[src/rtl/regmux_rr_if.sv]
// Handshake bundle for regmux_rr: N input channels with per-channel valid/ready,
// plus one registered output channel carrying data and the source channel index.
interface regmux_rr_if #(
   parameter int WIDTH = 8,
   parameter int N     = 8
);
   localparam int SEL_W = $clog2(N);

   logic                 mode;
   logic [SEL_W-1:0]     sel;
   logic [N*WIDTH-1:0]   in_data;
   logic [N-1:0]         in_valid;
   logic [N-1:0]         in_ready;
   logic [WIDTH-1:0]     out_data;
   logic                 out_valid;
   logic                 out_ready;
   logic [SEL_W-1:0]     out_ch;

   modport master (
      output mode, sel, in_data, in_valid, out_ready,
      input  in_ready, out_data, out_valid, out_ch
   );

   modport slave (
      input  mode, sel, in_data, in_valid, out_ready,
      output in_ready, out_data, out_valid, out_ch
   );
endinterface

[src/rtl/regmux_rr.sv]
// N:1 channel mux (direct select or round-robin) into one output register; 1-cycle latency.
// Backpressure: a held item (out_valid && !out_ready) freezes the register and drops all in_ready.
module regmux_rr #(
   parameter int WIDTH = 8,
   parameter int N     = 8
) (
   input  logic     clk,
   input  logic     rst,
   regmux_rr_if.slave bus
);
   localparam int SEL_W = $clog2(N);
   localparam logic [SEL_W:0] NV = (SEL_W+1)'(N);

   logic [SEL_W-1:0] ptr;
   logic [SEL_W-1:0] c;
   logic [SEL_W-1:0] c_rr;
   logic             found;
   logic             found_rr;
   logic             free;
   logic             xfer;
   logic             vld_c;
   logic [WIDTH-1:0] dat_c;
   logic [N-1:0]     rdy;
   logic [SEL_W:0]   t;

   // Search ptr+1, ptr+2, ... with explicit wrap so non-power-of-2 N stays in range.
   always_comb begin
      found_rr = 1'b0;
      c_rr     = '0;
      t        = '0;
      for (int i = 1; i <= N; i++) begin
         t = {1'b0, ptr} + (SEL_W+1)'(i);
         if (t >= NV)
            t = t - NV;
         if (!found_rr && bus.in_valid[t[SEL_W-1:0]]) begin
            found_rr = 1'b1;
            c_rr     = t[SEL_W-1:0];
         end
      end
   end

   always_comb begin
      if (bus.mode) begin
         found = found_rr;
         c     = c_rr;
      end else begin
         found = ({1'b0, bus.sel} < NV);
         c     = bus.sel;
      end
      free  = !bus.out_valid || bus.out_ready;
      rdy   = '0;
      vld_c = 1'b0;
      dat_c = '0;
      for (int k = 0; k < N; k++) begin
         if (found && (c == SEL_W'(k))) begin
            rdy[k] = free;
            vld_c  = bus.in_valid[k];
            dat_c  = bus.in_data[k*WIDTH +: WIDTH];
         end
      end
      xfer = vld_c && free;
   end

   assign bus.in_ready = rst ? '0 : rdy;

   always_ff @(posedge clk or posedge rst) begin
      if (rst) begin
         bus.out_valid <= 1'b0;
         bus.out_data  <= '0;
         bus.out_ch    <= '0;
         ptr           <= SEL_W'(N-1);
      end else if (free) begin
         bus.out_valid <= xfer;
         if (xfer) begin
            bus.out_data <= dat_c;
            bus.out_ch   <= c;
            if (bus.mode)
               ptr <= c;
         end
      end
   end
endmodule

[src/flat_wrapper.sv]
// flat-port wrapper written by rule: the top's interface ports become plain ports
module regmux_rr_flat 
#(
   parameter int WIDTH = 8,
   parameter int N     = 8
)
  (clk, rst, bus_mode, bus_sel, bus_in_data, bus_in_valid, bus_out_ready, bus_in_ready, bus_out_data, bus_out_valid, bus_out_ch);
  regmux_rr_if #(.WIDTH(WIDTH), .N(N)) bus_i ();
  input  logic clk;
  input  logic rst;
  input wire logic [$bits(bus_i.mode)-1:0] bus_mode;
  input wire logic [$bits(bus_i.sel)-1:0] bus_sel;
  input wire logic [$bits(bus_i.in_data)-1:0] bus_in_data;
  input wire logic [$bits(bus_i.in_valid)-1:0] bus_in_valid;
  input wire logic [$bits(bus_i.out_ready)-1:0] bus_out_ready;
  output wire logic [$bits(bus_i.in_ready)-1:0] bus_in_ready;
  output wire logic [$bits(bus_i.out_data)-1:0] bus_out_data;
  output wire logic [$bits(bus_i.out_valid)-1:0] bus_out_valid;
  output wire logic [$bits(bus_i.out_ch)-1:0] bus_out_ch;
  assign bus_i.mode = bus_mode;
  assign bus_i.sel = bus_sel;
  assign bus_i.in_data = bus_in_data;
  assign bus_i.in_valid = bus_in_valid;
  assign bus_i.out_ready = bus_out_ready;
  assign bus_in_ready = bus_i.in_ready;
  assign bus_out_data = bus_i.out_data;
  assign bus_out_valid = bus_i.out_valid;
  assign bus_out_ch = bus_i.out_ch;
  regmux_rr #(.WIDTH(WIDTH), .N(N)) u_core (.clk(clk), .rst(rst), .bus(bus_i));
endmodule
[config.mk]
export PLATFORM = asap7
export DESIGN_NAME = regmux_rr_flat
export DESIGN_NICKNAME = d
export VERILOG_FILES = /design/src/rtl/regmux_rr_if.sv /design/src/rtl/regmux_rr.sv /design/src/flat_wrapper.sv
export SDC_FILE = /design/constraint.sdc
export NUM_CORES = 1
export LEC_CHECK = 0
export ABC_AREA = 1
export BUFFER_PORTS_ARGS = -buffer_cell BUFx4_ASAP7_75t_R
export CAP_MARGIN = 20
export CORE_ASPECT_RATIO = 1.25
export CORE_MARGIN = 2.5
export CORE_UTILIZATION = 39
export CORNER = TC
export DETAILED_ROUTE_END_ITERATION = 16
export GPL_TIMING_DRIVEN = 0
export PLACE_DENSITY = 0.69
export SYNTH_ARGS = -nofsm -noshare
export SYNTH_HDL_FRONTEND = slang
export SYNTH_SLANG_ARGS = --single-unit
[constraint.sdc]
# times in ps, capacitances in fF
create_clock -name clk -period 630 [get_ports clk]
set_input_delay 63 -clock clk [delete_from_list [all_inputs] [get_ports clk]]
set_output_delay 63 -clock clk [all_outputs]
set_load 1 [all_outputs]
==> impl_metrics.csv, run 1 <==
group,metric,value,unit
status,status,"completed",
clock_network,cts_tree,"built",
final_layout,seq_area,5.686,µm²
sta,slew_viol_final,0,
synthesis,synth.distinct_cells,35,
setup_path,end_kind,"output pin",
drt,wl_per_cell,2.159,µm
clock_network,clk-insertion-delay-late,50,ps
clock_network,clk_path_buf_depth,2,
sta,finalClockSkew,2.720,ps
sta,period_share,0.9586,
synthesis,yosys.area.top_type,"DFFASRHQNx1",
floorplan,pin_count,99,
final_layout,num-nets-final,576,
floorplan,initial_utilization,0.4053,
drt,drt_iter0_markers,89,
sta,setup_viol,0,
synthesis,synth_top_area_frac,0.1332,
synthesis,synth_compound_area_frac,0.3378,
synthesis,syn_avg_cell_area,0.1160,µm²
synthesis,synthTopCellsByArea,"DFFASRHQNx1, OAI21x1, NOR2x1",
sta,fin_hold_ws,26.96,ps
clock_network,cts_root_buf,"BUFx4",
synthesis,netlist_area,42.69,µm²
setup_path,worstPathMaxFanout,10,
drt,routed_wl,1252,µm
placed_design,io_buffers,97,
setup_path,path_class,"reg -> out",
global_route,grt_overflow,0,
setup_path,critical_path_required,567,ps
floorplan,fp-row-count,42,
sta,rsz0062_at_grt,"no",
final_layout,diodes,0,
placed_design,dp_cells,563,
final_layout,multi_input_area,32.60,µm²
clock_network,cts_made_buffers,3,
final_layout,drive_above_1_share,0.3448,
floorplan,die_x,14.36,µm
clock_network,clkSinkCount,15,
worst_hold_path,hold_depth,2,
final_layout,final_cell_count_no_fill,580,
floorplan,fp.dieH,16.70,µm
sta,tightest_slew,137.8,ps
global_route,grt_pass1_vias,3560,
run,maxCapViolCount,0,
drt,drc,0,
clock_network,htree_levels,1,
setup_path,rr_worst_depth,22,
global_route,grt_pass1_wl,1918,µm
synthesis,ys_top_cells_by_count,"NOR2x1, INVx1, NAND2x1, OAI21x1, AOI21x1",
sta,fmax,1656,MHz
placed_design,place.gp.congestion,0.5915,
synthesis,synth_warnings,1,
worst_hold_path,holdCritPathClass,"in -> reg",
synthesis,synth_fa_ha_area_frac,0,
setup_path,crit_arrival,541,ps
global_route,grt_max_degree,16,
setup_path,cp-start-kind,"flop",
final_layout,area_growth,34.50,%
clock_network,clk_pin_slew,19,ps
synthesis,synth_comb_area_leader,"simple AND/OR/NAND/NOR gates",
drt,viasPerCell,6.229,
global_route,grtUsageTotal,0.06175,
drt,ant_nets,0,
clock_network,ctsHoldBuffers,0,
drt,vias,3613,
synthesis,synth-xor-area-share,0.02254,
placed_design,place_hpwl,1119,µm
synthesis,syn_inst,368,
sta,hold_viol,0,
synthesis,synth-simple-area-share,0.4020,
floorplan,core_area,105.3,µm²
sta,period_minus_slack,603.9,ps
sta,fin_setup_tns,0,ps
sta,relSlewSlack,0.5694,
synthesis,ys_seq_area_frac,0.1332,
synthesis,synthFlopType,"DFFASRHQNx1",
drt,firstDrtPassIters,5,
synthesis,yosysMostFrequentCell,"NOR2x1",
floorplan,dieArea,239.7,µm²
synthesis,ys_ff_latch,15,
synthesis,ys_async_sr_fraction,1.000,
final_layout,fill_cells,597,
[stage by stage]
stage	instance area, µm²	utilization	worst slack [ps]
2_1_floorplan	43.30	-	53.89
3_3_place_gp	55.65	0.5284	1.546
3_5_place_dp	55.65	0.5284	-0.1083
4_1_cts	56.40	0.5354	5.782
5_1_grt	57.42	0.5451	2.784
6_report	57.42	0.5451	26.06
[path summary, 6_finish.rpt]
kind                                           to            startpoint  slack (ps)
min reg2reg                  u_core.bus.out_ch[1]  u_core.bus.out_ch[1]          57
max in group asynchronous           u_core.ptr[2]                   rst         514
min in group asynchronous  u_core.bus.out_data[6]                   rst          51
max                               bus_in_ready[6]         u_core.ptr[0]          26
min                          u_core.bus.out_valid         bus_out_ready          27
max reg2reg                         u_core.ptr[2]         u_core.ptr[0]          29
[routing by layer]
layer  GRT usage  routed length, µm  part of all wire  vias up
M1             -                  -                 -     1474
M7             0                  0                 0        -
M6             0                  0                 0        0
M5      0.009574                 31             0.025        0
M2       0.09466                348              0.28     1910
M4       0.05863                231              0.18       36
M3        0.1367                640              0.51      193
[timing repair]
action,4_1_cts,5_1_grt
pin swaps,1,4
hold endpoints to repair,0,0
resized for setup,0,1
setup endpoints to repair,1,11
setup buffers,2,11
[cell usage in the layout (no fill, tap or decap), types with 14 or more instances in the layout]
master and n:
BUFx4 100, NAND3x1 14, BUFx3 16, NAND2x1 44, NOR2x1 53, DFFASRHQNx1 15
INVx1 48, AOI21x1 26, TIEHIx1 15, AOI22x1 24, OAI21x1 42
[logic make-up (layout without fill, tap and decap cells)]
group           count (synthesis)  after routing
compound gates                116            116
xor+xnor                        6              6
buf+inv                        70            184
flops                          15             15
other cells                     1             15
simple gates                  160            160
[layout make-up]
cell class,count,share of cell area
multi-input cells,282,0.5678
repair buffers,110,0.1932
flip-flops and latches,15,0.09904
inverters,56,0.04571
well taps,84,0.04266
plain buffers,14,0.03123
tie cells,15,0.01143
clock buffers,4,0.008888
[critical path: stages (launching register included)]
cell and delay, ps:
DFFASRHQNx1 69, BUFx12f 28, XNOR2x2 55, OAI21x1 22
AOI21x1 24, NOR2x2 27, NAND2x1 30, NOR3x1 29
NAND3x1 21, AOI21x1 14, NOR2x1 14, NAND2x1 11
OAI21x1 19, BUFx3 36, NOR2x2 21, NAND2x2 19
NOR2x1 13, BUFx4 31
[flip-flops by register name, summed over array words and instances (netlist names)]
name	cells
u_core.bus.out_ch	3
u_core.bus.out_valid	1
u_core.ptr	3
u_core.bus.out_data	8
Power of run 1 is left out: the tool's default activity adds up to more than one toggle a clock period on the data nets, which glitch-free logic cannot reach.
==> run 2: changes to the inputs <==
--- a/config.mk
+++ b/config.mk
@@ -5,7 +5,6 @@
 export SDC_FILE = /design/constraint.sdc
 export NUM_CORES = 1
 export LEC_CHECK = 0
-export ABC_AREA = 1
 export BUFFER_PORTS_ARGS = -buffer_cell BUFx4_ASAP7_75t_R
 export CAP_MARGIN = 20
 export CORE_ASPECT_RATIO = 1.25
@@ -14,7 +13,7 @@
 export CORNER = TC
 export DETAILED_ROUTE_END_ITERATION = 16
 export GPL_TIMING_DRIVEN = 0
-export PLACE_DENSITY = 0.69
+export PLACE_DENSITY = 0.71
 export SYNTH_ARGS = -nofsm -noshare
 export SYNTH_HDL_FRONTEND = slang
 export SYNTH_SLANG_ARGS = --single-unit
==> run 2 against run 1 <==
Effect of this change: clock-buffer cell count unchanged; global-route usage is 0.51 points higher; utilization grew 1.5 points; register-to-register slack gained 17 ps; via count fell by 2.4%; worst setup slack lost 9.1 ps; non-clock buffer count decreased by 10; critical endpoint is now bus_in_ready[2].
==> impl_metrics.csv, run 2 <==
group,metric,value,unit
synthesis,ys_ff_latch,15,
drt,ant_nets,0,
setup_path,crit_arrival,550,ps
synthesis,ys_top_cells_by_count,"INVx1, AND2x2, OA211x2, AND3x1",
global_route,grt_pass1_wl,1810,µm
setup_path,path_class,"reg -> out",
setup_path,end_kind,"output pin",
sta,rsz0062_at_grt,"no",
global_route,grt_pass1_vias,3165,
sta,relSlewSlack,0.5884,
floorplan,initial_utilization,0.4068,
final_layout,fill_cells,505,
drt,drt_iter0_markers,116,
sta,slew_viol_final,0,
clock_network,clk_pin_slew,27,ps
sta,fmax,1631,MHz
clock_network,cts_root_buf,"BUFx2",
status,status,"completed",
placed_design,dp_cells,483,
setup_path,reg2reg_slack,46,ps
synthesis,syn_inst,296,
clock_network,clkSinkCount,15,
sta,finalClockSkew,3.754,ps
clock_network,clk-insertion-delay-late,43,ps
setup_path,cp-start-kind,"flop",
final_layout,num-nets-final,492,
sta,period_share,0.9731,
worst_hold_path,hold_path_end,"u_core.bus.out_valid",
drt,wl_per_cell,2.543,µm
placed_design,io_buffers,97,
final_layout,top_regs,"u_core.bus.out_data: 8 flops, u_core.bus.out_ch: 3 flops, u_core.ptr: 3 flops",
final_layout,final_cell_count_no_fill,488,
synthesis,synthFlopType,"DFFASRHQNx1",
synthesis,syn_avg_cell_area,0.1195,µm²
sta,fin_setup_tns,0,ps
drt,routed_wl,1241,µm
sta,hold_viol,0,
synthesis,synthTopCellsByArea,"DFFASRHQNx1, OA211x2, AND2x2",
final_layout,largest_register,"u_core.bus.out_data",
setup_path,path_common_cell,"OA211x2",
placed_design,place_hpwl,1071,µm
synthesis,ys_async_sr_fraction,1.000,
final_layout,seq_area,5.686,µm²
sta,period_minus_slack,613.1,ps
sta,setup_viol,0,
clock_network,clk_path_buf_depth,2,
final_layout,diodes,0,
sta,tightest_slew,131.7,ps
placed_design,place.gp.congestion,0.5949,
synthesis,ys_seq_area_frac,0.1607,
synthesis,synth.distinct_cells,38,
drt,vias,3528,
setup_path,critPathMaxStageDelay,75,ps
synthesis,yosys.area.top_type,"DFFASRHQNx1",
drt,firstDrtPassIters,4,
setup_path,path_cells,"BUFx2 -> OA211x2 -> OR3x1 -> AND4x2 -> OA211x2 -> OR5x1 -> NAND2x2 -> BUFx3 -> AND3x2 -> AND2x2 -> BUFx4",
final_layout,drive_above_1_share,0.4782,
setup_path,r2r_start,"u_core.ptr[1]",
synthesis,netlist_area,35.39,µm²
clock_network,ctsHoldBuffers,0,
final_layout,multi_input_area,26.93,µm²
setup_path,critical_path_required,567,ps
final_layout,largest_reg_flops,8,
clock_network,cts_tree,"built",
worst_hold_path,hold_depth,2,
drt,drc,0,
setup_path,rr_worst_depth,13,
synthesis,synth_warnings,1,
global_route,grt_overflow,0,
floorplan,pin_count,99,
floorplan,die_x,13.52,µm
floorplan,core_area,86.98,µm²
global_route,grt_max_degree,16,
setup_path,slowest_stage,"DFFASRHQNx1",
clock_network,htree_levels,1,
setup_path,worstPathMaxFanout,10,
setup_path,r2r_end,"u_core.ptr[0]",
worst_hold_path,min_from,"bus_out_ready",
final_layout,mostFrequentLayoutCells,"BUFx4, INVx1, AND2x2",
synthesis,synth_top_area_frac,0.1607,
run,maxCapViolCount,0,
floorplan,fp.dieH,15.65,µm
floorplan,fp-row-count,38,
synthesis,yosysMostFrequentCell,"INVx1",
worst_hold_path,holdCritPathClass,"in -> reg",
clock_network,cts_made_buffers,3,
final_layout,area_growth,37.70,%
drt,viasPerCell,7.230,
final_layout,mostFrequentLayoutCell,"BUFx4",
floorplan,dieArea,211.6,µm²
global_route,grtUsageTotal,0.06683,
run 2: changes by cell type after synthesis, moves of 21 or more:
| cell | delta |
|---|---|
| NOR2x1 | -42 |
| OAI21x1 | -36 |
| NAND2x1 | -28 |
| INVx1 | -22 |
| AOI21x1 | -21 |
| OA211x2 | +21 |
run 2: stage by stage:
step | hold WS [ps] | util | cell area [µm²] | setup slack [ps]
final | 31.98 | 0.5602 | 48.73 | 16.95
after global routing | 28.31 | 0.5602 | 48.73 | 2.145
after CTS | 30.62 | 0.5587 | 48.60 | 4.318
after detailed placement | 60.73 | 0.5531 | 48.11 | 50.17
after global placement | 58.44 | 0.5531 | 48.11 | 50.52
after floorplan | 56.17 | - | 36.00 | 93.39
run 2: worst max path at each step:
stage / slack [ps] / end / from / cells past startpoint
4_1_cts: 4 / bus_in_ready[2] / u_core.ptr[1] / 12
6_report: 17 / bus_in_ready[2] / u_core.ptr[1] / 11
5_1_grt: 2 / bus_in_ready[2] / u_core.ptr[1] / 11
3_5_place_dp: 50 / bus_in_ready[2] / u_core.ptr[1] / 12
2_1_floorplan: 93 / u_core.bus.out_data[0] / u_core.ptr[1] / 13
3_3_place_gp: 51 / bus_in_ready[2] / u_core.ptr[1] / 12
run 2: cell families after synthesis:
kind of cell / count (synthesis) / share of synthesized area
and+or+nand+nor: 129 / 0.3539
xor gates and xnor gates: 4 / 0.01813
other: 1 / 0.001236
DFF: 15 / 0.1607
buffers and inverters: 44 / 0.07952
AOI/OAI and AO/OA: 103 / 0.3865
run 2: area by class of cell:
type                       instances  area share
tap                               76     0.04548
multi-input combinational        236      0.5527
tie                               15     0.01346
clock buffer                       4    0.008677
timing repair buffer              98      0.2050
sequential                        15      0.1167
inverter                          28     0.02573
buffer                            16     0.03232
run 2: metal layers:
layer / vias up / GRT usage / wire, µm
M7: - / 0 / 0
M6: 0 / 0 / 0
M5: 0 / 0.01172 / 30
M4: 17 / 0.02630 / 175
M3: 253 / 0.1321 / 563
M2: 1893 / 0.1527 / 472
M1: 1365 / - / -
run 2: critical path: cells and delay by family, from the launching register on:
kind | cells | cell delay, ps
simple gates | 6 | 235
compound gates | 2 | 95
buf+inv | 3 | 96
flops | 1 | 75
run 2: repair_timing:
| item | 4_1_cts | 5_1_grt |
|---|---|---|
| hold endpoints to repair | 0 | 0 |
| setup buffers | 0 | 1 |
| gates resized for setup | 1 | 3 |
| endpoints found under the setup margin | 1 | 2 |
Power of run 2 is left out for the same reason.
==> run 3: changes to the inputs <==
--- a/config.mk
+++ b/config.mk
@@ -13,7 +13,8 @@
 export CORNER = TC
 export DETAILED_ROUTE_END_ITERATION = 16
 export GPL_TIMING_DRIVEN = 0
-export PLACE_DENSITY = 0.71
+export PLACE_DENSITY = 0.66
+export SLEW_MARGIN = 20
 export SYNTH_ARGS = -nofsm -noshare
 export SYNTH_HDL_FRONTEND = slang
 export SYNTH_SLANG_ARGS = --single-unit
==> run 3 against run 2 <==
Effect of this change: worst setup slack better by 0.88 ps; utilization is 0.25 points lower; worst hold slack improved by 2.3 ps; global-route usage increased by 0.20 points; cell area decreased by 0.45%; sequential share of layout area increased by 0.053 points; via count is 0.74% higher; sequential cell count did not move; non-clock buffer count shrank 1; highest routed layer unchanged.
==> impl_metrics.csv, run 3 (synthesis results as in run 2) <==
group,metric,value,unit
final_layout,mostFrequentLayoutCells,"BUFx4, INVx1, AND2x2",
setup_path,critical_path_required,567,ps
final_layout,seq_area,5.686,µm²
global_route,grtUsageTotal,0.06884,
clock_network,cts_made_buffers,3,
clock_network,cts_setup_buffers,0,
clock_network,cts_tree,"built",
setup_path,endpoint,"bus_in_ready[2]",
setup_path,slowest_stage,"DFFASRHQNx1",
final_layout,final_cell_count_no_fill,487,
drt,drc,0,
sta,setup_viol,0,
worst_hold_path,holdCritPathClass,"in -> reg",
floorplan,initial_utilization,0.4068,
setup_path,critPathMaxStageDelay,72,ps
setup_path,reg2reg_slack,40,ps
setup_path,path_cells,"INVx1 -> BUFx3 -> OA211x2 -> OR3x1 -> OA211x2 -> AO31x2 -> OR5x1 -> NAND2x2 -> BUFx3 -> AND3x2 -> AND2x2 -> BUFx4",
final_layout,finish.utilization,0.5577,
final_layout,diodes,0,
placed_design,io_buffers,97,
placed_design,place_hpwl,1099,µm
sta,relSlewSlack,0.5775,
floorplan,fp.dieH,15.65,µm
clock_network,ctsHoldBuffers,0,
floorplan,dieArea,211.6,µm²
setup_path,r2r_end,"u_core.ptr[0]",
clock_network,clk_pin_slew,25,ps
final_layout,multi_input_area,26.93,µm²
clock_network,htree_levels,1,
floorplan,fp-row-count,38,
setup_path,crit_path_start,"u_core.ptr[1]",
final_layout,fill_cells,519,
sta,hold_viol,0,
setup_path,crit_arrival,549,ps
drt,vias,3554,
floorplan,core_area,86.98,µm²
setup_path,path_class,"reg -> out",
final_layout,top_regs,"u_core.bus.out_data: 8 flops, u_core.bus.out_ch: 3 flops, u_core.ptr: 3 flops",
setup_path,cp_num_cells,12,
setup_path,r2r_start,"u_core.ptr[1]",
final_layout,mostFrequentLayoutCell,"BUFx4",
final_layout,drive_above_1_share,0.4769,
final_layout,largest_register,"u_core.bus.out_data",
placed_design,place.gp.congestion,0.5867,
final_layout,num-nets-final,491,
setup_path,cp-start-kind,"flop",
drt,viasPerCell,7.298,
sta,finalClockSkew,2.017,ps
drt,routed_wl,1274,µm
sta,slew_viol_final,0,
drt,drt_iter0_markers,119,
setup_path,rr_worst_depth,14,
sta,finalWorstSetupSlack,17.83,ps
clock_network,clk-insertion-delay-late,42,ps
setup_path,worstPathMaxFanout,10,
drt,ant_nets,0,
setup_path,cp_num_buf_inv,4,
placed_design,dp_cells,483,
run,maxCapViolCount,0,
final_layout,largest_reg_flops,8,
clock_network,clk_path_buf_depth,2,
global_route,grt_overflow,0,
floorplan,die_x,13.52,µm
drt,wl_per_cell,2.616,µm
global_route,grt_pass1_wl,1853,µm
setup_path,end_kind,"output pin",
clock_network,cts_root_buf,"BUFx2",
global_route,grt_pass1_vias,3184,
status,status,"completed",
global_route,grt_max_degree,16,
sta,rsz0062_at_grt,"no",
setup_path,critPathTopFamily,"simple AND/OR/NAND/NOR gates",
clock_network,clkSinkCount,15,
drt,firstDrtPassIters,4,
sta,tightest_slew,135.2,ps
floorplan,pin_count,99,
sta,fin_setup_tns,0,ps
sta,period_share,0.9717,
sta,fmax,1634,MHz
sta,period_minus_slack,612.2,ps
final_layout,area_growth,37.08,%
placed_design,dp_slack,44.99,ps
run 3: final cells by class:
cell class / count / area share
flip-flops and latches: 15 / 0.1172
plain buffers: 16 / 0.03246
well taps: 76 / 0.04569
multi-input cells: 236 / 0.5552
tie cells: 15 / 0.01353
inverters: 28 / 0.02585
clock buffers: 4 / 0.006011
repair buffers: 97 / 0.2041
run 3: how the worst min path moves through the flow:
stage	start	end	slack, ps	cells after the start
2_1_floorplan	u_core.bus.out_data[7]	u_core.bus.out_data[7]	56	1
3_3_place_gp	u_core.bus.out_data[7]	u_core.bus.out_data[7]	59	1
3_5_place_dp	u_core.bus.out_data[7]	u_core.bus.out_data[7]	59	1
4_1_cts	bus_out_ready	u_core.bus.out_valid	33	2
5_1_grt	bus_out_ready	u_core.bus.out_valid	31	2
6_report	bus_out_ready	u_core.bus.out_valid	34	2
run 3: worst reg2reg max path: cells and delay by family, from the launching register on:
kind | cells | stage delay, ps
AO/OA/AOI/OAI | 5 | 170
buffers and inverters | 3 | 92
flip-flops | 1 | 72
AND/OR/NAND/NOR | 6 | 242
run 3: stage by stage:
step / area, µm² / hold WS (ps)
floorplan: 36.00 / 56.17
global placement: 48.11 / 58.71
detailed placement: 48.11 / 58.72
CTS: 48.42 / 33.08
global route: 48.51 / 31.03
finish: 48.51 / 34.30
run 3: per-layer routing:
layer  vias up  track usage  routed length (µm)
M5           0      0.01209                  35
M2        1919       0.1557                 479
M4          21      0.02819                 188
M3         251       0.1366                 571
M7           -            0                   0
M6           0            0                   0
M1        1363            -                   -
run 3: what timing repair did:
| action | in CTS | in global routing |
|---|---|---|
| resized for setup | 1 | 3 |
| pin swaps | 0 | 1 |
| endpoints found under the setup margin | 1 | 2 |
Power of run 3 is left out for the same reason.
